===== config.mk =====
export PLATFORM = asap7
export DESIGN_NAME = pcie_egress_sequencer_flat
export DESIGN_NICKNAME = d
export VERILOG_FILES = /design/src/rtl/pcie_egress_sequencer_if.sv /design/src/rtl/pcie_egress_sequencer.sv /design/src/flat_wrapper.sv
export SDC_FILE = /design/constraint.sdc
export NUM_CORES = 1
export LEC_CHECK = 0
export CORE_AREA = 3 3 18.3 18.5
export CORNER = WC
export DETAILED_ROUTE_END_ITERATION = 8
export DIE_AREA = 0 0 21.3 21.5
export DONT_BUFFER_PORTS = 1
export PLACE_DENSITY = 0.81
export SYNTH_ARGS = -nofsm -noshare
export SYNTH_HDL_FRONTEND = slang
export SYNTH_SLANG_ARGS = --single-unit
export TNS_END_PERCENT = 20

===== constraint.sdc =====
# times in ps, capacitances in fF
create_clock -name clk -period 1090 [get_ports clk]
set_input_delay 109 -clock clk [delete_from_list [all_inputs] [get_ports clk]]
set_output_delay 109 -clock clk [all_outputs]
set_load 1 [all_outputs]

===== src/rtl/pcie_egress_sequencer_if.sv =====
// ---------------------------------------------------------------------------
// pcie_egress_sequencer_if
// Per-TLP request bundle between the egress sequencer and the TLP builder.
//   o_egress_enable   : sequencer asks the builder to emit the current TLP
//   i_egress_finished : builder reports it is done with the current TLP
//   o_command         : TLP command byte (32-bit MWr / MRd)
//   o_flags           : TLP flags, passed through from the host side
//   o_address         : byte address of the current TLP
//   o_tag             : read tag of the current TLP (0 for writes)
//   o_tlp_dword_cnt   : TLP length in dwords (1024 encoded as 0)
// Signal names keep the sequencer's point of view: o_* are driven by the
// master (sequencer), i_* by the slave (builder).
// ---------------------------------------------------------------------------
interface pcie_egress_sequencer_if;
    logic        o_egress_enable;
    logic        i_egress_finished;
    logic [7:0]  o_command;
    logic [13:0] o_flags;
    logic [31:0] o_address;
    logic [7:0]  o_tag;
    logic [9:0]  o_tlp_dword_cnt;

    modport master (
        output o_egress_enable,
        output o_command,
        output o_flags,
        output o_address,
        output o_tag,
        output o_tlp_dword_cnt,
        input  i_egress_finished
    );

    modport slave (
        input  o_egress_enable,
        input  o_command,
        input  o_flags,
        input  o_address,
        input  o_tag,
        input  o_tlp_dword_cnt,
        output i_egress_finished
    );
endinterface


===== src/rtl/pcie_egress_sequencer.sv =====
// ---------------------------------------------------------------------------
// pcie_egress_sequencer
// Splits one host transfer (memory write or read of N dwords) into legal
// TLPs: each bounded by max payload / max read request and never crossing a
// 4KB address boundary. Each TLP is handed to the builder with an
// enable/finished handshake. Read tags rotate 0..TAG_COUNT-1 and reads stall
// while every tag is in flight.
// Ports:
//   clk, rst            : core clock, asynchronous active-low reset
//   i_start             : 1-cycle start strobe, honoured only when idle
//   i_write             : 1 = memory write, 0 = memory read
//   i_address           : dword-aligned base byte address
//   i_dword_count       : total dwords of the transfer
//   i_flags             : TLP flags copied into each TLP
//   i_max_payload       : max write payload in dwords (0 means 32)
//   i_max_read_req      : max read request in dwords (0 means 32)
//   i_cpl_done          : 1-cycle strobe, one read tag fully completed
//   egress              : builder-side TLP request bundle (master side)
//   o_busy              : transfer in progress
//   o_done              : 1-cycle pulse when the transfer has fully finished
//   o_outstanding       : read tags currently in flight
// MAX_XFER_W must be at least 11.
// ---------------------------------------------------------------------------
module pcie_egress_sequencer #(
    parameter int TAG_COUNT  = 32,
    parameter int MAX_XFER_W = 24
) (
    input  logic                    clk,
    input  logic                    rst,
    input  logic                    i_start,
    input  logic                    i_write,
    input  logic [31:0]             i_address,
    input  logic [MAX_XFER_W-1:0]   i_dword_count,
    input  logic [13:0]             i_flags,
    input  logic [9:0]              i_max_payload,
    input  logic [9:0]              i_max_read_req,
    input  logic                    i_cpl_done,
    pcie_egress_sequencer_if.master egress,
    output logic                    o_busy,
    output logic                    o_done,
    output logic [8:0]              o_outstanding
);

    localparam logic [7:0] CMD_MWR_32B = 8'h40;
    localparam logic [7:0] CMD_MRD_32B = 8'h00;

    localparam logic [2:0] ST_IDLE     = 3'd0;
    localparam logic [2:0] ST_CALC     = 3'd1;
    localparam logic [2:0] ST_STALL    = 3'd2;
    localparam logic [2:0] ST_ISSUE    = 3'd3;
    localparam logic [2:0] ST_WAIT_FIN = 3'd4;
    localparam logic [2:0] ST_WAIT_LOW = 3'd5;
    localparam logic [2:0] ST_DRAIN    = 3'd6;
    localparam logic [2:0] ST_DONE     = 3'd7;

    localparam logic [8:0] TAG_FULL = 9'(TAG_COUNT);
    localparam logic [7:0] TAG_LAST = 8'(TAG_COUNT - 1);

    // Smaller of two 11-bit dword lengths.
    function automatic logic [10:0] min_len(input logic [10:0] a, input logic [10:0] b);
        return (a < b) ? a : b;
    endfunction

    logic [2:0]            state_r;
    logic                  write_r;
    logic [31:0]           addr_r;
    logic [MAX_XFER_W-1:0] remaining_r;
    logic [10:0]           len_r;
    logic [7:0]            tag_r;
    logic [8:0]            outstanding_r;

    logic                  enable_r;
    logic [7:0]            command_r;
    logic [13:0]           flags_r;
    logic [31:0]           address_r;
    logic [7:0]            tag_out_r;
    logic [9:0]            tlp_cnt_r;
    logic                  busy_r;
    logic                  done_r;

    logic [9:0]            lim_raw_s;
    logic [10:0]           lim_s;
    logic [10:0]           boundary_s;
    logic [10:0]           rem_clip_s;
    logic [10:0]           len_s;
    logic                  inc_s;
    logic                  dec_s;
    logic [8:0]            outstanding_nxt_s;

    // Length of the next TLP: remaining, size limit and distance to the 4KB edge.
    always_comb begin
        lim_raw_s = write_r ? i_max_payload : i_max_read_req;
        if (lim_raw_s == 10'd0) begin
            lim_s = 11'd32;
        end else begin
            lim_s = {1'b0, lim_raw_s};
        end
        // Dwords left before addr[11:0] wraps; 1..1024.
        boundary_s = 11'd1024 - {1'b0, addr_r[11:2]};
        if (remaining_r > MAX_XFER_W'(11'd1024)) begin
            rem_clip_s = 11'd1024;
        end else begin
            rem_clip_s = remaining_r[10:0];
        end
        len_s = min_len(min_len(rem_clip_s, lim_s), boundary_s);
    end

    // Tags in flight: a read issue and a release on the same edge cancel out,
    // and a release with nothing outstanding is dropped.
    always_comb begin
        inc_s = (state_r == ST_ISSUE) && !write_r;
        dec_s = i_cpl_done && (outstanding_r != 9'd0);
        if (inc_s && !dec_s) begin
            outstanding_nxt_s = outstanding_r + 9'd1;
        end else if (!inc_s && dec_s) begin
            outstanding_nxt_s = outstanding_r - 9'd1;
        end else begin
            outstanding_nxt_s = outstanding_r;
        end
    end

    // Transfer sequencing FSM with registered TLP fields and status outputs.
    always_ff @(posedge clk or negedge rst) begin
        if (!rst) begin
            state_r       <= ST_IDLE;
            write_r       <= 1'b0;
            addr_r        <= 32'd0;
            remaining_r   <= '0;
            len_r         <= 11'd0;
            tag_r         <= 8'd0;
            outstanding_r <= 9'd0;
            enable_r      <= 1'b0;
            command_r     <= 8'd0;
            flags_r       <= 14'd0;
            address_r     <= 32'd0;
            tag_out_r     <= 8'd0;
            tlp_cnt_r     <= 10'd0;
            busy_r        <= 1'b0;
            done_r        <= 1'b0;
        end else begin
            outstanding_r <= outstanding_nxt_s;
            done_r        <= 1'b0;
            case (state_r)
                ST_IDLE: begin
                    if (i_start) begin
                        write_r     <= i_write;
                        addr_r      <= i_address;
                        remaining_r <= i_dword_count;
                        busy_r      <= 1'b1;
                        state_r     <= (i_dword_count == '0) ? ST_DONE : ST_CALC;
                    end
                end
                ST_CALC: begin
                    address_r <= addr_r;
                    len_r     <= len_s;
                    tlp_cnt_r <= len_s[9:0];
                    command_r <= write_r ? CMD_MWR_32B : CMD_MRD_32B;
                    tag_out_r <= write_r ? 8'd0 : tag_r;
                    flags_r   <= i_flags;
                    state_r   <= (!write_r && (outstanding_r == TAG_FULL)) ? ST_STALL : ST_ISSUE;
                end
                ST_STALL: begin
                    if (outstanding_r != TAG_FULL) begin
                        state_r <= ST_ISSUE;
                    end
                end
                ST_ISSUE: begin
                    enable_r <= 1'b1;
                    if (!write_r) begin
                        tag_r <= (tag_r == TAG_LAST) ? 8'd0 : tag_r + 8'd1;
                    end
                    state_r <= ST_WAIT_FIN;
                end
                ST_WAIT_FIN: begin
                    if (egress.i_egress_finished) begin
                        enable_r    <= 1'b0;
                        addr_r      <= addr_r + {19'd0, len_r, 2'b00};
                        remaining_r <= remaining_r - MAX_XFER_W'(len_r);
                        state_r     <= ST_WAIT_LOW;
                    end
                end
                ST_WAIT_LOW: begin
                    // Builder must drop finished before the next TLP is offered.
                    if (!egress.i_egress_finished) begin
                        if (remaining_r != '0) begin
                            state_r <= ST_CALC;
                        end else if (write_r) begin
                            state_r <= ST_DONE;
                        end else begin
                            state_r <= ST_DRAIN;
                        end
                    end
                end
                ST_DRAIN: begin
                    if (outstanding_r == 9'd0) begin
                        state_r <= ST_DONE;
                    end
                end
                ST_DONE: begin
                    done_r  <= 1'b1;
                    busy_r  <= 1'b0;
                    state_r <= ST_IDLE;
                end
                default: begin
                    enable_r <= 1'b0;
                    busy_r   <= 1'b0;
                    state_r  <= ST_IDLE;
                end
            endcase
        end
    end

    assign egress.o_egress_enable = enable_r;
    assign egress.o_command       = command_r;
    assign egress.o_flags         = flags_r;
    assign egress.o_address       = address_r;
    assign egress.o_tag           = tag_out_r;
    assign egress.o_tlp_dword_cnt = tlp_cnt_r;
    assign o_busy                 = busy_r;
    assign o_done                 = done_r;
    assign o_outstanding          = outstanding_r;

endmodule

===== src/flat_wrapper.sv =====
// flat-port wrapper written by rule: the top's interface ports become plain ports
module pcie_egress_sequencer_flat 
#(
    parameter int TAG_COUNT  = 32,
    parameter int MAX_XFER_W = 24
)
  (clk, rst, i_start, i_write, i_address, i_dword_count, i_flags, i_max_payload, i_max_read_req, i_cpl_done, o_busy, o_done, o_outstanding, egress_o_egress_enable, egress_o_command, egress_o_flags, egress_o_address, egress_o_tag, egress_o_tlp_dword_cnt, egress_i_egress_finished);
  pcie_egress_sequencer_if egress_i ();
  input  logic clk;
  input  logic rst;
  input  logic i_start;
  input  logic i_write;
  input  logic [31:0] i_address;
  input  logic [MAX_XFER_W-1:0] i_dword_count;
  input  logic [13:0] i_flags;
  input  logic [9:0] i_max_payload;
  input  logic [9:0] i_max_read_req;
  input  logic i_cpl_done;
  output logic o_busy;
  output logic o_done;
  output logic [8:0] o_outstanding;
  output wire logic [$bits(egress_i.o_egress_enable)-1:0] egress_o_egress_enable;
  output wire logic [$bits(egress_i.o_command)-1:0] egress_o_command;
  output wire logic [$bits(egress_i.o_flags)-1:0] egress_o_flags;
  output wire logic [$bits(egress_i.o_address)-1:0] egress_o_address;
  output wire logic [$bits(egress_i.o_tag)-1:0] egress_o_tag;
  output wire logic [$bits(egress_i.o_tlp_dword_cnt)-1:0] egress_o_tlp_dword_cnt;
  input wire logic [$bits(egress_i.i_egress_finished)-1:0] egress_i_egress_finished;
  assign egress_o_egress_enable = egress_i.o_egress_enable;
  assign egress_o_command = egress_i.o_command;
  assign egress_o_flags = egress_i.o_flags;
  assign egress_o_address = egress_i.o_address;
  assign egress_o_tag = egress_i.o_tag;
  assign egress_o_tlp_dword_cnt = egress_i.o_tlp_dword_cnt;
  assign egress_i.i_egress_finished = egress_i_egress_finished;
  pcie_egress_sequencer #(.TAG_COUNT(TAG_COUNT), .MAX_XFER_W(MAX_XFER_W)) u_core (.clk(clk), .rst(rst), .i_start(i_start), .i_write(i_write), .i_address(i_address), .i_dword_count(i_dword_count), .i_flags(i_flags), .i_max_payload(i_max_payload), .i_max_read_req(i_max_read_req), .i_cpl_done(i_cpl_done), .egress(egress_i), .o_busy(o_busy), .o_done(o_done), .o_outstanding(o_outstanding));
endmodule

===== asap7_excerpts/config.mk =====
# Excerpt of asap7/config.mk
# The design's config.mk overrides what is set with ?=.
export DONT_USE_CELLS          = *x1p*_ASAP7* *xp*_ASAP7*
export DONT_USE_CELLS          += SDF* ICG*
export IO_PLACER_H             ?= M4
export IO_PLACER_V             ?= M5
export MIN_ROUTING_LAYER       ?= M2
export MIN_CLK_ROUTING_LAYER   ?= M4
export MAX_ROUTING_LAYER       ?= M7

===== asap7_excerpts/tech.lef =====
# Excerpt of asap7/lef/asap7_tech_1x_201209.lef
LAYER M2
  TYPE ROUTING ;
  DIRECTION HORIZONTAL ;
  WIDTH 0.018 ;
  PITCH 0.045 0.036 ;
END M2
LAYER M3
  TYPE ROUTING ;
  DIRECTION VERTICAL ;
  PITCH 0.036 ;
  WIDTH 0.018 ;
END M3
LAYER M4
  TYPE ROUTING ;
  DIRECTION HORIZONTAL ;
  PITCH 0.048 ;
  WIDTH 0.024 ;
END M4
LAYER M5
  TYPE ROUTING ;
  DIRECTION VERTICAL ;
  PITCH 0.048 ;
  WIDTH 0.024 ;
END M5
LAYER M6
  TYPE ROUTING ;
  DIRECTION HORIZONTAL ;
  PITCH 0.064 ;
  WIDTH 0.032 ;
END M6
LAYER M7
  TYPE ROUTING ;
  DIRECTION VERTICAL ;
  PITCH 0.064 ;
  WIDTH 0.032 ;
  TYPE ROUTING ;
  DIRECTION VERTICAL ;
END M7
# Excerpt of asap7/lef/asap7sc7p5t_28_R_1x_220121a.lef
SITE asap7sc7p5t
  CLASS CORE ;
  SIZE 0.054 BY 0.270 ;
END asap7sc7p5t

===== asap7_excerpts/setRC.tcl =====
# Excerpt of asap7/setRC.tcl
# kohm/um and fF/um, for estimates until the routed wires are extracted.
set_layer_rc -layer M2 -resistance 4.62311E-02 -capacitance 1.84542E-01
set_layer_rc -layer M3 -resistance 3.63251E-02 -capacitance 1.53955E-01
set_layer_rc -layer M4 -resistance 2.03083E-02 -capacitance 1.89434E-01
set_layer_rc -layer M5 -resistance 1.93005E-02 -capacitance 1.71593E-01
set_layer_rc -layer M6 -resistance 1.18619E-02 -capacitance 1.76146E-01
set_layer_rc -layer M7 -resistance 1.25311E-02 -capacitance 1.47030E-01
set_wire_rc -signal -resistance 3.23151E-02 -capacitance 1.73323E-01
set_wire_rc -clock -resistance 5.13971E-02 -capacitance 1.44549E-01

===== asap7_excerpts/cells.lib =====
/* Parts of the Liberty data used for synthesis and timing (excerpt, values as in the source).
   Cells: for some kinds of gate, the type with the most total area after synthesis (run 1). It also
   covers part of the worst setup path after layout (run 1). Delay tables are given for some arcs of
   that path, cut to the rows and columns near its slews and loads. Of an arc's conditions, only
   those that set its delay on the path are kept. Units and nominal conditions, the same in each
   file, are given once. Other cells, attributes and tables are omitted. */
/* asap7/lib/NLDM/asap7sc7p5t_AO_RVT_SS_nldm_211120.lib.gz */
library (asap7sc7p5t_AO_RVT_SS_nldm_211120) {
  delay_model : table_lookup;
  capacitive_load_unit (1,ff);
  leakage_power_unit : "1pW";
  time_unit : "1ps";
  voltage_unit : "1V";
  nom_temperature : 100;
  nom_voltage : 0.63;
  operating_conditions (PVT_0P63V_100C) {
    process : 1;
    temperature : 100;
    voltage : 0.63;
  }
  cell (AO21x1_ASAP7_75t_R) {
    area : 0.08748;
    leakage_power () {
      value : 1595.57;
    }
    pin (Y) {
      direction : output;
      function : "(A1 * A2) + (B)";
      max_capacitance : 46.08;
    }
    pin (A1) {
      direction : input;
      capacitance : 0.514506;
    }
    pin (A2) {
      direction : input;
      capacitance : 0.528252;
    }
    pin (B) {
      direction : input;
      capacitance : 0.529141;
    }
  }
}
/* asap7/lib/NLDM/asap7sc7p5t_INVBUF_RVT_SS_nldm_220122.lib.gz */
library (asap7sc7p5t_INVBUF_RVT_SS_nldm_211120) {
  lu_table_template (delay_template_7x7_x1) {
    variable_1 : input_net_transition;
    variable_2 : total_output_net_capacitance;
  }
  cell (INVx1_ASAP7_75t_R) {
    area : 0.04374;
    pin (Y) {
      direction : output;
      function : "!A";
      max_capacitance : 46.08;
      timing () {
        related_pin : "A";
        timing_sense : negative_unate;
        timing_type : combinational;
        cell_rise (delay_template_7x7_x1) {
          index_1 ("20, 40, 80, 160");
          index_2 ("5.76, 11.52");
          values ( \
            "47.7034, 84.4857", \
            "55.3468, 92.0173", \
            "70.5385, 107.323", \
            "96.2208, 137.845" \
          );
        }
      }
    }
    pin (A) {
      direction : input;
      capacitance : 0.578766;
    }
  }
}
/* asap7/lib/NLDM/asap7sc7p5t_OA_RVT_SS_nldm_211120.lib.gz */
library (asap7sc7p5t_OA_RVT_SS_nldm_211120) {
  lu_table_template (delay_template_7x7_x1) {
    variable_1 : input_net_transition;
    variable_2 : total_output_net_capacitance;
  }
  cell (OA21x2_ASAP7_75t_R) {
    area : 0.10206;
    leakage_power () {
      value : 2495.68;
    }
    pin (Y) {
      direction : output;
      function : "(A1 * B) + (A2 * B)";
      max_capacitance : 92.16;
    }
    pin (A1) {
      direction : input;
      capacitance : 0.513005;
    }
    pin (A2) {
      direction : input;
      capacitance : 0.542924;
    }
    pin (B) {
      direction : input;
      capacitance : 0.531608;
    }
  }
  cell (OA22x2_ASAP7_75t_R) {
    area : 0.1458;
    pin (Y) {
      direction : output;
      function : "(A1 * B1) + (A1 * B2) + (A2 * B1) + (A2 * B2)";
      max_capacitance : 92.16;
      timing () {
        related_pin : "B1";
        timing_sense : positive_unate;
        timing_type : combinational;
        when : "(A1 * !A2 * !B2)";
        cell_fall (delay_template_7x7_x1) {
          index_1 ("10, 20, 40");
          index_2 ("1.44, 2.88");
          values ( \
            "40.8486, 46.4798", \
            "43.3539, 48.9814", \
            "48.3208, 53.9415" \
          );
        }
      }
    }
    pin (A1) {
      direction : input;
      capacitance : 0.505509;
    }
    pin (A2) {
      direction : input;
      capacitance : 0.543659;
    }
    pin (B1) {
      direction : input;
      capacitance : 0.46075;
    }
    pin (B2) {
      direction : input;
      capacitance : 0.51334;
    }
  }
}
/* asap7/lib/NLDM/asap7sc7p5t_SEQ_RVT_SS_nldm_220123.lib */
library (asap7sc7p5t_SEQ_RVT_SS_nldm_220123) {
  cell (DFFASRHQNx1_ASAP7_75t_R) {
    area : 0.37908;
    leakage_power () {
      value : 4004.39;
    }
    pin (QN) {
      direction : output;
      function : "IQN";
      max_capacitance : 46.08;
    }
    pin (CLK) {
      direction : input;
      capacitance : 0.433982;
    }
    pin (D) {
      direction : input;
      capacitance : 0.527811;
    }
    pin (RESETN) {
      direction : input;
      capacitance : 0.704025;
    }
    pin (SETN) {
      direction : input;
      capacitance : 1.02641;
    }
    ff (IQN,IQNN) {
      clear : "!SETN";
      clocked_on : "CLK";
      next_state : "!D";
      preset : "!RESETN";
    }
  }
}
/* asap7/lib/NLDM/asap7sc7p5t_SIMPLE_RVT_SS_nldm_211120.lib.gz */
library (asap7sc7p5t_SIMPLE_RVT_SS_nldm_211120) {
  lu_table_template (delay_template_7x7_x1) {
    variable_1 : input_net_transition;
    variable_2 : total_output_net_capacitance;
  }
  cell (MAJx2_ASAP7_75t_R) {
    area : 0.13122;
    pin (Y) {
      direction : output;
      function : "(A * B) + (A * C) + (B * C)";
      max_capacitance : 92.16;
      timing () {
        related_pin : "C";
        timing_sense : positive_unate;
        timing_type : combinational;
        when : "(!A * B)";
        cell_fall (delay_template_7x7_x1) {
          index_1 ("5, 10, 20, 40, 80, 160");
          index_2 ("1.44, 2.88");
          values ( \
            "40.892, 46.3358", \
            "42.5983, 48.054", \
            "45.5792, 51.0205", \
            "50.9122, 56.3438", \
            "59.708, 65.3224", \
            "71.9974, 77.8851" \
          );
        }
      }
    }
    pin (A) {
      direction : input;
      capacitance : 0.55588;
    }
    pin (B) {
      direction : input;
      capacitance : 1.04623;
    }
    pin (C) {
      direction : input;
      capacitance : 0.882621;
    }
  }
  cell (OR5x2_ASAP7_75t_R) {
    area : 0.13122;
    pin (Y) {
      direction : output;
      function : "(A) + (B) + (C) + (D) + (E)";
      max_capacitance : 92.16;
      timing () {
        related_pin : "E";
        timing_sense : positive_unate;
        timing_type : combinational;
        cell_fall (delay_template_7x7_x1) {
          index_1 ("40, 80");
          index_2 ("2.88, 5.76");
          values ( \
            "101.055, 113.648", \
            "106.168, 118.725" \
          );
        }
      }
    }
    pin (A) {
      direction : input;
      capacitance : 0.482378;
    }
    pin (B) {
      direction : input;
      capacitance : 0.432073;
    }
    pin (C) {
      direction : input;
      capacitance : 0.430421;
    }
    pin (D) {
      direction : input;
      capacitance : 0.432765;
    }
    pin (E) {
      direction : input;
      capacitance : 0.470521;
    }
  }
}

# --- After elaboration in Yosys (flattened, before gate mapping) ---
# Index checks and enable logic that the tools add are counted.
word_totals:
  reg_bits: 163
  inputBits: 96
  elab_cells: 95
op_classes:
  add_sub_neg: 6
  magnitude_cmp: 3
  n_eq_ne: 15
  mux: 31
  bitwise_logic: 1
  reduce_logical: 24
ops:
  columns: ["cell", "n"]
  rows:
  - ["2-to-1 mux 32 bit", 2]
  - ["one-hot mux 32 bit (2 select lines)", 1]
  - ["2-to-1 mux 24 bit", 2]
  - ["one-hot mux 24 bit (2 select lines)", 1]
  - ["2-to-1 mux 11 bit", 3]
  - ["adder 32 x 13 -> 32 bit", 1]
  - ["> comparator 24 x 11 -> 1 bit, second input constant", 1]
  - ["zero test 24 bit", 1]
  - ["one-hot mux 3 bit (8 select lines)", 1]
  - ["nonzero test 24 bit", 1]
  - ["subtractor 24 x 11 -> 24 bit", 1]
  - ["2-to-1 mux 3 bit", 7]
  - ["2-to-1 mux 10 bit", 2]
  - ["2-to-1 mux 9 bit", 2]
  - ["2-to-1 mux 8 bit", 2]
  - ["equality test 3 bit, second input constant", 4]
  - ["< comparator 11 x 10 -> 1 bit", 1]
  - ["< comparator 11 bit", 1]
  - ["subtractor 11 x 10 -> 11 bit, first input constant", 1]
  - ["zero test 10 bit", 1]
  - ["adder 9 x 1 -> 9 bit, second input constant", 1]
  - ["equality test 9 x 6 -> 1 bit, second input constant", 1]
  - ["zero test 9 bit", 1]
  - ["!= test 9 x 6 -> 1 bit, second input constant", 1]
  - ["19 further kinds", 40]

# --- Logic depth before layout (Yosys ltp) ---
# Gate-level depths: netlist (run 1).
depth:
  depth_word: 7
  depth_mapped: 17
  depth_no_buf: 17

# --- Worst setup path before layout (run 1) ---
# Ideal clock, no wire load.
synth_timing:
  kind: "register to register"
  from: "register u_core.addr_r[3]"
  to: "register u_core.addr_r[31]"
  setup_ps: 12.1
  t_arrival_ps: 941.9
  required_time_ps: 1077.9
  path_slack_ps: 136.0
  path_stages_with_launch: 17
  n_path_buf: 1
  cell_sequence: "DFFASRHQNx1 -> BUFx2 -> INVx1 -> FAx1 -> MAJx2 -> MAJx2 -> OA21x2 -> OR3x2 -> AO222x2 -> AO211x2 -> OR4x2 -> OR5x2 -> OR5x1 -> OR2x2 -> OR3x1 -> OA22x2 -> OA21x2"
synth_between:
  elab_chain_len: 3
synth_rtl:
  columns: ["element", "line", "rtl"]
  rows:
  - ["start: declaration", "pcie_egress_sequencer.sv:66", "logic [31:0] addr_r;"]
  - ["start signal: assignment", "pcie_egress_sequencer.sv:147", "addr_r <= i_address;"]
  - ["start signal: assignment", "pcie_egress_sequencer.sv:177", "addr_r <= addr_r + {19'd0, len_r, 2'b00};"]
  - ["adder 32 x 13 -> 32 bit", "pcie_egress_sequencer.sv:177", null]
  - ["2-to-1 mux 32 bit", "pcie_egress_sequencer.sv:175", "if (egress.i_egress_finished) begin"]
  - ["one-hot mux 32 bit (2 select lines)", "pcie_egress_sequencer.sv:143", "case (state_r)"]
# Every way passes these cells. The select of a mux whose other input is x is not followed.
# A chain may end at the register's enable or synchronous reset.

# --- Worst setup path in the final report (run 1) ---
layout_timing:
  from: "register u_core.len_r[1]"
  to: "register u_core.addr_r[31]"
layout_between:
  elab_chain_len: 3
layout_rtl:
  columns: ["element", "line", "rtl"]
  rows:
  - ["start: declaration", "pcie_egress_sequencer.sv:68", "logic [10:0] len_r;"]
  - ["start signal: assignment", "pcie_egress_sequencer.sv:155", "len_r <= len_s;"]
  - ["adder 32 x 13 -> 32 bit", "pcie_egress_sequencer.sv:177", null]
  - ["2-to-1 mux 32 bit", "pcie_egress_sequencer.sv:175", null]
  - ["one-hot mux 32 bit (2 select lines)", "pcie_egress_sequencer.sv:143", null]
# Every way passes these cells. The select of a mux whose other input is x is not followed.

# --- Use of the excerpt's cells after synthesis (run 1) ---
synth_cells_by_type:
  columns: ["cell_type", "n", "total_area_um2"]
  rows:
  - ["DFFASRHQNx1", 145, 54.967]
  - ["AO21x1", 108, 9.448]
  - ["OA21x2", 82, 8.369]
  - ["INVx1", 119, 5.205]
  - ["MAJx2", 21, 2.756]
  - ["OA22x2", 8, 1.166]
  - ["OR5x2", 1, 0.131]
  - ["other types (38)", 593, 63.919]
  - ["total", 1077, 145.960]

# --- Worst setup path after layout (run 1), arc by arc ---
# With extracted wires. A load is pins plus wire; the timer also models wire resistance, so a delay can differ from the table's value at that load.
layout_path_start:
  kind: "register to register"
  launch_clk_at_ps: 122.5
layout_arcs:
  columns: ["cell_type", "arc", "edge_in_out", "wire_delay_in_ps", "input_slew_ps", "fanout", "load_cap_fF", "cell_delay_ps"]
  rows:
  - ["DFFASRHQNx1", "CLK->QN", "rise->fall", 0.0, 23.5, 2, 1.71, 99.1]
  - ["INVx1", "A->Y", "fall->rise", 0.1, 47.9, 3, 5.79, 58.2]
  - ["FAx1", "A->CON", "rise->fall", 0.6, 92.6, 2, 2.51, 59.5]
  - ["MAJx2", "C->Y", "fall->fall", 0.1, 74.2, 1, 1.04, 56.9]
  - ["MAJx2", "C->Y", "fall->fall", 0.1, 19.0, 2, 1.49, 45.4]
  - ["OA21x2", "A1->Y", "fall->fall", 0.1, 21.7, 2, 1.55, 40.7]
  - ["OR3x2", "B->Y", "fall->fall", 0.1, 18.3, 3, 2.00, 58.4]
  - ["AO222x2", "B2->Y", "fall->fall", 0.1, 26.1, 3, 2.06, 72.1]
  - ["AO211x2", "A1->Y", "fall->fall", 0.1, 30.3, 3, 2.03, 43.3]
  - ["OR4x2", "B->Y", "fall->fall", 0.3, 21.2, 4, 4.02, 81.6]
  - ["OR5x2", "E->Y", "fall->fall", 1.3, 43.9, 6, 3.72, 105.1]
  - ["OR5x1", "E->Y", "fall->fall", 0.3, 46.2, 2, 1.21, 82.4]
  - ["OR2x2", "B->Y", "fall->fall", 0.1, 32.0, 4, 2.92, 47.8]
  - ["OR3x1", "C->Y", "fall->fall", 0.2, 26.0, 2, 1.76, 54.9]
  - ["OA22x2", "B1->Y", "fall->fall", 0.0, 32.2, 1, 0.64, 43.2]
  - ["OA21x2", "A2->Y", "fall->fall", 0.0, 23.8, 1, 0.70, 38.7]
layout_capture:
  t_arrival_ps: 1113.6
  required_time_ps: 1202.3
  path_slack_ps: 88.6

==> flow_summary.ini, run 1 <==
[critical_path]
reg2reg_from = u_core.len_r[1]$_DFFE_PN0P_
crit_fanout = 6
r2r_slack_ps = 89
r2r_cells = 15
reg2reg_to = u_core.addr_r[31]$_DFFE_PN0P_
arrival_ps = 1114
startpoint_type = flop
worstPathRequired_ps = 1202
end_kind = flop
crit_type = flop to flop

[floorplanning]
die_height_um = 21.50
dieArea_um2 = 458.0
ios = 180
rows = 56
floorplan.initialDensity_pct = 63.39
core_area_um2 = 230.2
die_w_um = 21.30

[pwr]
power_switching_share_pct = 41.69
combPwrFrac_pct = 53.9
p_per_area_nw_per_um2 = 5222
p_seq_share_pct = 32.7
internal-power_uw = 484.2
power_switching_uw = 347.2
p_clk_share_pct = 13.4
power.total_uw = 832.8
p_leak_nw = 1475
ir_drop_uv = 1946

[sta]
slew_headroom_pct = 0.05285
finalHoldViolCount = 0
rsz0062_at_grt = no
skew_ps = 9.680
final-setup-viol-count = 0
max_freq_ghz = 0.9986
finalCritPeriodShare_pct = 91.87
slew_violations = 0
holdWs_ps = 9.183
tightest_slew_ps = 319.8
worst_slack_ps = 88.62
finalWorstPathRequiredPeriod_ps = 1001
setup_tns_ps = 0

[cts]
clk_pin_slew_ps = 25
cts_num_sinks = 145
cts_hold_buf = 35
cts.path.max_buffers = 2
htree_levels = 4
cts_tree = built
cts_buffers = 17
cts_setup_buffers = 0
root_buffer = BUFx4
insertion_delay_ps = 125

[finish]
drive_gt1_share_pct = 26.48
layout_common_cells = DFFASRHQNx1, TIEHIx1, INVx1
utilization_pct = 69.26
fin_cells = 1343
fillers = 1206
fin_nets = 1322
n_antenna_cell = 0
final_area_um2 = 159.5
area_delta_synth_final_pct = 9.260

[yosys]
synth-xor-area-share_pct = 4.395
async_flop_share_pct = 100.0
synth_ff_type = DFFASRHQNx1
ys_ff_latch = 145
synth_cell_type_count = 45
yosysWarnings = 1
synth_area_per_cell_um2 = 0.1355
synth_compound_area_share_pct = 28.58
synth_cells = 1077
synth-simple-area-share_pct = 18.37
synth_fa_ha_area_share_pct = 3.007
synth_comb_area_leader = compound AO/OA/AOI/OAI gates
synth-seq-area-share_pct = 37.66
netlist_area_um2 = 146.0

[global_route]
grt.overflow.total = 0
grtUsagem3_pct = 16.86
grt_max_degree = 146
grt_pass1_wl_um = 5194
grt_pass1_vias = 9400
grt_busiest_layer = M2
m2_usage_pct = 18.45
track_usage_pct = 8.807
m4_usage_pct = 4.405

[drt]
first_pass_iters = 4
wl_m2_um = 1113
wl_per_cell_um = 2.583
routed_wl_um = 3469
wl_m3_um = 1613
dr.first_iter.drc_count = 403
wl_m4_um = 505
vias_per_cell = 7.866
drc = 0
dr_total_vias = 10560
ant_nets = 0

[placement]
dp_hpwl_um = 2658
pre_cts_ws_ps = 97.18
gp_congestion = 0.6063
dp.cells = 1273
postPlaceCellArea_um2 = 150.8
portBuffers = 0

[outcome]
status = finished clean

[hold_path]
holdCritPathClass = input pin to async pin

[job]
maxCapViolCount = 0
==> layout make-up <==
class | instances | area, um2 | area share (%)
multi-input combinational | 728 | 79.34 | 49.75
sequential | 145 | 54.97 | 34.47
tie | 152 | 6.648 | 4.169
inverter | 119 | 5.205 | 3.264
timing repair buffer | 55 | 5.016 | 3.145
clock buffer | 19 | 3.514 | 2.203
tap | 112 | 3.266 | 2.048
clock inverter | 13 | 1.516 | 0.9508
==> power groups by stage <==
stage                     Sequential [mW]  Clock (mW)  Combinational (mW)
after floorplan                     0.249           0               0.430
after global placement              0.273           0               0.438
after detailed placement            0.275           0               0.443
after CTS                           0.272       0.113               0.449
after global routing                0.277       0.117               0.473
final                               0.273       0.112               0.449
==> synth_stat cells (all sizes together) (2+ instances only) <==
cell type / count / area, um2
XOR2: 11 / 1.764
OAI22: 19 / 2.770
OR4: 11 / 1.137
OR3: 55 / 4.826
OA21: 82 / 8.369
DFFASRHQN: 145 / 54.97
OA211: 5 / 0.5832
FA: 8 / 1.633
OR2: 16 / 1.429
OA22: 8 / 1.166
AO21: 108 / 9.448
AO32: 5 / 0.5832
XNOR2: 29 / 4.651
AOI22: 36 / 5.249
AOI21: 22 / 2.566
OAI21: 52 / 6.065
NOR2: 24 / 2.100
MAJ: 21 / 2.756
AOI211: 7 / 1.225
AO211: 4 / 0.9331
AND5: 6 / 0.6998
NAND2: 64 / 5.599
NAND3: 3 / 0.4811
BUF: 83 / 6.371
AND4: 19 / 1.954
AND3: 37 / 3.237
AO22: 6 / 0.7873
AO221: 5 / 0.7290
INV: 119 / 5.205
AO31: 2 / 0.4666
AO222: 2 / 0.3499
AND2: 53 / 4.636
OR5: 6 / 0.7144
==> cells by family after synthesis <==
family / Yosys count
adders and majority gates: 29
xor gates and xnor gates: 40
other: 2
buffers and inverters: 202
DFF: 145
and+or+nand+nor: 294
AOI/OAI and AO/OA: 365
==> worst max-delay path by stage <==
stage                     cells after the start                          start                                   to  slack (ps)
after global placement                       15    u_core.len_r[1]$_DFFE_PN0P_        u_core.addr_r[31]$_DFFE_PN0P_         109
after floorplan                              16   u_core.addr_r[3]$_DFFE_PN0P_        u_core.addr_r[31]$_DFFE_PN0P_         136
after CTS                                    15    u_core.len_r[1]$_DFFE_PN0P_        u_core.addr_r[31]$_DFFE_PN0P_          90
after global routing                         15  u_core.state_r[0]$_DFFE_PN0P_  u_core.o_outstanding[7]$_DFFE_PN0P_          60
final                                        15    u_core.len_r[1]$_DFFE_PN0P_        u_core.addr_r[31]$_DFFE_PN0P_          89
after detailed placement                     15    u_core.len_r[1]$_DFFE_PN0P_        u_core.addr_r[31]$_DFFE_PN0P_          97
==> per-layer routing <==
metal | vias to the layer above | share of wire [%]
M1 | 3846 | -
M2 | 5792 | 32
M3 | 790 | 46
M4 | 136 | 15
M5 | 0 | 6.8
M6 | 0 | 0
M7 | - | 0
==> sequential cells by signal, summed over array words and instances (netlist names), 3 cells and up <==
| signal | cells |
|---|---|
| u_core.addr_r | 32 |
| u_core.egress.o_address | 32 |
| u_core.egress.o_flags | 14 |
| u_core.egress.o_tag | 8 |
| u_core.len_r | 10 |
| u_core.o_outstanding | 9 |
| u_core.remaining_r | 24 |
| u_core.state_r | 3 |
| u_core.tag_r | 8 |
==> critical path, cell delays in order (launching register included) <==
cell and delay (ps):
DFFASRHQNx1 99, INVx1 58, FAx1 60, MAJx2 57
MAJx2 45, OA21x2 41, OR3x2 58, AO222x2 72
AO211x2 43, OR4x2 82, OR5x2 105, OR5x1 82
OR2x2 48, OR3x1 55, OA22x2 43, OA21x2 39
(Power assumes the default switching activity.)
==> run 2: changes to the inputs <==
Settings changed: CORE_AREA 3 3 18.3 18.5 to 3 3 20.2 20.4, DIE_AREA 0 0 21.3 21.5 to 0 0 23.2 23.4, PLACE_DENSITY 0.81 to 0.7.
Clock period 1090 ps to 880 ps, I/O delays scaled along.
==> run 2 against run 1 <==
Net effect:
- cell count is 10% higher
- sequential share of layout area fell by 2.0 points
- wire length increased by 9.0%
- combinational power rose by 37%
- count of clock-buffer cells in the layout is the same
- critical path depth stayed put
- the flow now finishes with violations (setup timing)
- largest power group unchanged
- global-route usage decreased by 0.65 points
- clock skew shrank 1.6 ps
==> flow_summary.ini, run 2 (synthesis gave the netlist of run 1 again) <==
[cts]
root_buffer = BUFx4
htree_levels = 4
insertion_delay_ps = 127
cts_tree = built
cts.path.max_buffers = 2
cts_num_sinks = 145
clk_pin_slew_ps = 26
cts_buffers = 17

[finish]
layout_common_cells = BUFx2, DFFASRHQNx1, TIEHIx1
area_delta_synth_final_pct = 16.07
fin_nets = 1442
final_area_um2 = 169.4
n_antenna_cell = 0
drive_gt1_share_pct = 33.31
layout_commonest_cell = BUFx2
fin_cells = 1477

[placement]
dp_hpwl_um = 2850
portBuffers = 0
gp_congestion = 0.5910
dp.cells = 1337
postPlaceCellArea_um2 = 155.1

[global_route]
track_usage_pct = 8.162
grt.overflow.total = 0
grt_max_degree = 146
grt_pass1_wl_um = 5657
grt_pass1_vias = 10120

[critical_path]
worstPathRequired_ps = 995
crit_type = flop to flop
crit_fanout = 3
end_kind = flop
arrival_ps = 999
startpoint_type = flop

[sta]
rsz0062_at_grt = yes
setup_tns_ps = -3.899
finalHoldViolCount = 0
finalCritPeriodShare_pct = 100.4
slew_violations = 0
finalWorstPathRequiredPeriod_ps = 883.9
worst_slack_ps = -3.899
tightest_slew_ps = 257.9
max_freq_ghz = 1.131
final-setup-viol-count = 1
skew_ps = 8.077
slew_headroom_pct = 19.40

[pwr]
internal-power_uw = 630.8
power_switching_share_pct = 41.32
p_leak_nw = 1619
p_clk_share_pct = 13.4
p_per_area_nw_per_um2 = 6362
ir_drop_uv = 2427
p_seq_share_pct = 29.5
power_switching_uw = 445.4
power.total_mw = 1.078
combPwrFrac_pct = 57.1

[hold_path]
holdCritPathClass = input pin to flop

[drt]
first_pass_iters = 4
ant_nets = 0
drc = 0
routed_wl_um = 3780
vias_per_cell = 7.551
wl_per_cell_um = 2.559
dr.first_iter.drc_count = 260
dr_total_vias = 11150

[floorplanning]
die_w_um = 23.20
dieArea_um2 = 542.9
floorplan.initialDensity_pct = 49.97
rows = 63
core_area_um2 = 292.1
ios = 180
die_height_um = 23.40

[job]
maxCapViolCount = 0

[outcome]
violations = setup timing
status = finished, violations left
[run 2: cell count changes in the layout (fill, tap and decap cells not counted), sizes merged]
cell and delta:
CKINVDC +1, OA21 +1, BUF +119, INV -1
[run 2: final timing paths]
kind                                                         start                                      end  slack [ps]  cells past startpoint
worst max-delay path                   u_core.len_r[0]$_DFFE_PN0P_            u_core.addr_r[31]$_DFFE_PN0P_          -4                     15
worst min register to register  u_core.egress.o_tag[6]$_DFFE_PN0P_       u_core.egress.o_tag[6]$_DFFE_PN0P_          82                      1
worst max register to register         u_core.len_r[0]$_DFFE_PN0P_            u_core.addr_r[31]$_DFFE_PN0P_          -4                     15
max in group asynchronous                                      rst  u_core.egress.o_address[16]$_DFFE_PN0P_         807                      3
worst min-delay path                                       i_start            u_core.state_r[0]$_DFFE_PN0P_          11                      3
min in group asynchronous                                      rst             u_core.addr_r[0]$_DFFE_PN0P_          16                      3
[run 2: through the flow]
stage,utilization [%],hold WS (ps),worst slack [ps]
floorplan,-,59.75,-44.11
global placement,53.11,65.32,12.95
detailed placement,53.11,65.17,2.089
CTS,57.55,6.265,-3.180
global route,58.00,2.716,-24.27
finish,58.00,11.27,-3.899
[run 2: power by group through the flow]
stage,clock network (mW),registers (mW),logic (mW)
finish,0.144,0.318,0.615
global route,0.151,0.323,0.649
CTS,0.146,0.317,0.612
detailed placement,0,0.321,0.595
global placement,0,0.320,0.590
floorplan,0,0.308,0.533
[run 2: repair_timing]
item | CTS | global route
pin swaps | 2 | 2
hold buffers | 101 | 2
endpoints found under the hold margin | 210 | 40
setup endpoints to repair | 4 | 20
cloned | 0 | 1
setup buffers | 1 | 1
[run 2: worst max-delay path: stages (launching register included)]
cell and delay, ps:
DFFASRHQNx1 108, NOR2x2 23, FAx1 33, MAJx2 48, MAJx2 42, OA21x2 39
OR3x2 53, AO222x2 70, AO211x2 43, OR4x2 75, OR5x2 83, OR5x1 80
OR2x2 44, OR3x1 50, OA22x2 42, OA21x2 38
[run 2: final cells by class]
type | count | area, um2
Fill cell | 1574 | 122.7
Multi-Input combinational cell | 729 | 79.52
Sequential cell | 145 | 54.97
Timing Repair Buffer | 174 | 13.97
Tie cell | 152 | 6.648
Inverter | 119 | 5.234
Clock buffer | 19 | 3.747
Tap cell | 126 | 3.674
Clock inverter | 13 | 1.662
[run 2: layer usage]
layer | wire length [um] | global-route usage, %
M7 | 0 | 0
M6 | 0 | 0
M5 | 264 | 3.752
M4 | 493 | 3.986
M3 | 1724 | 15.15
M2 | 1297 | 17.34
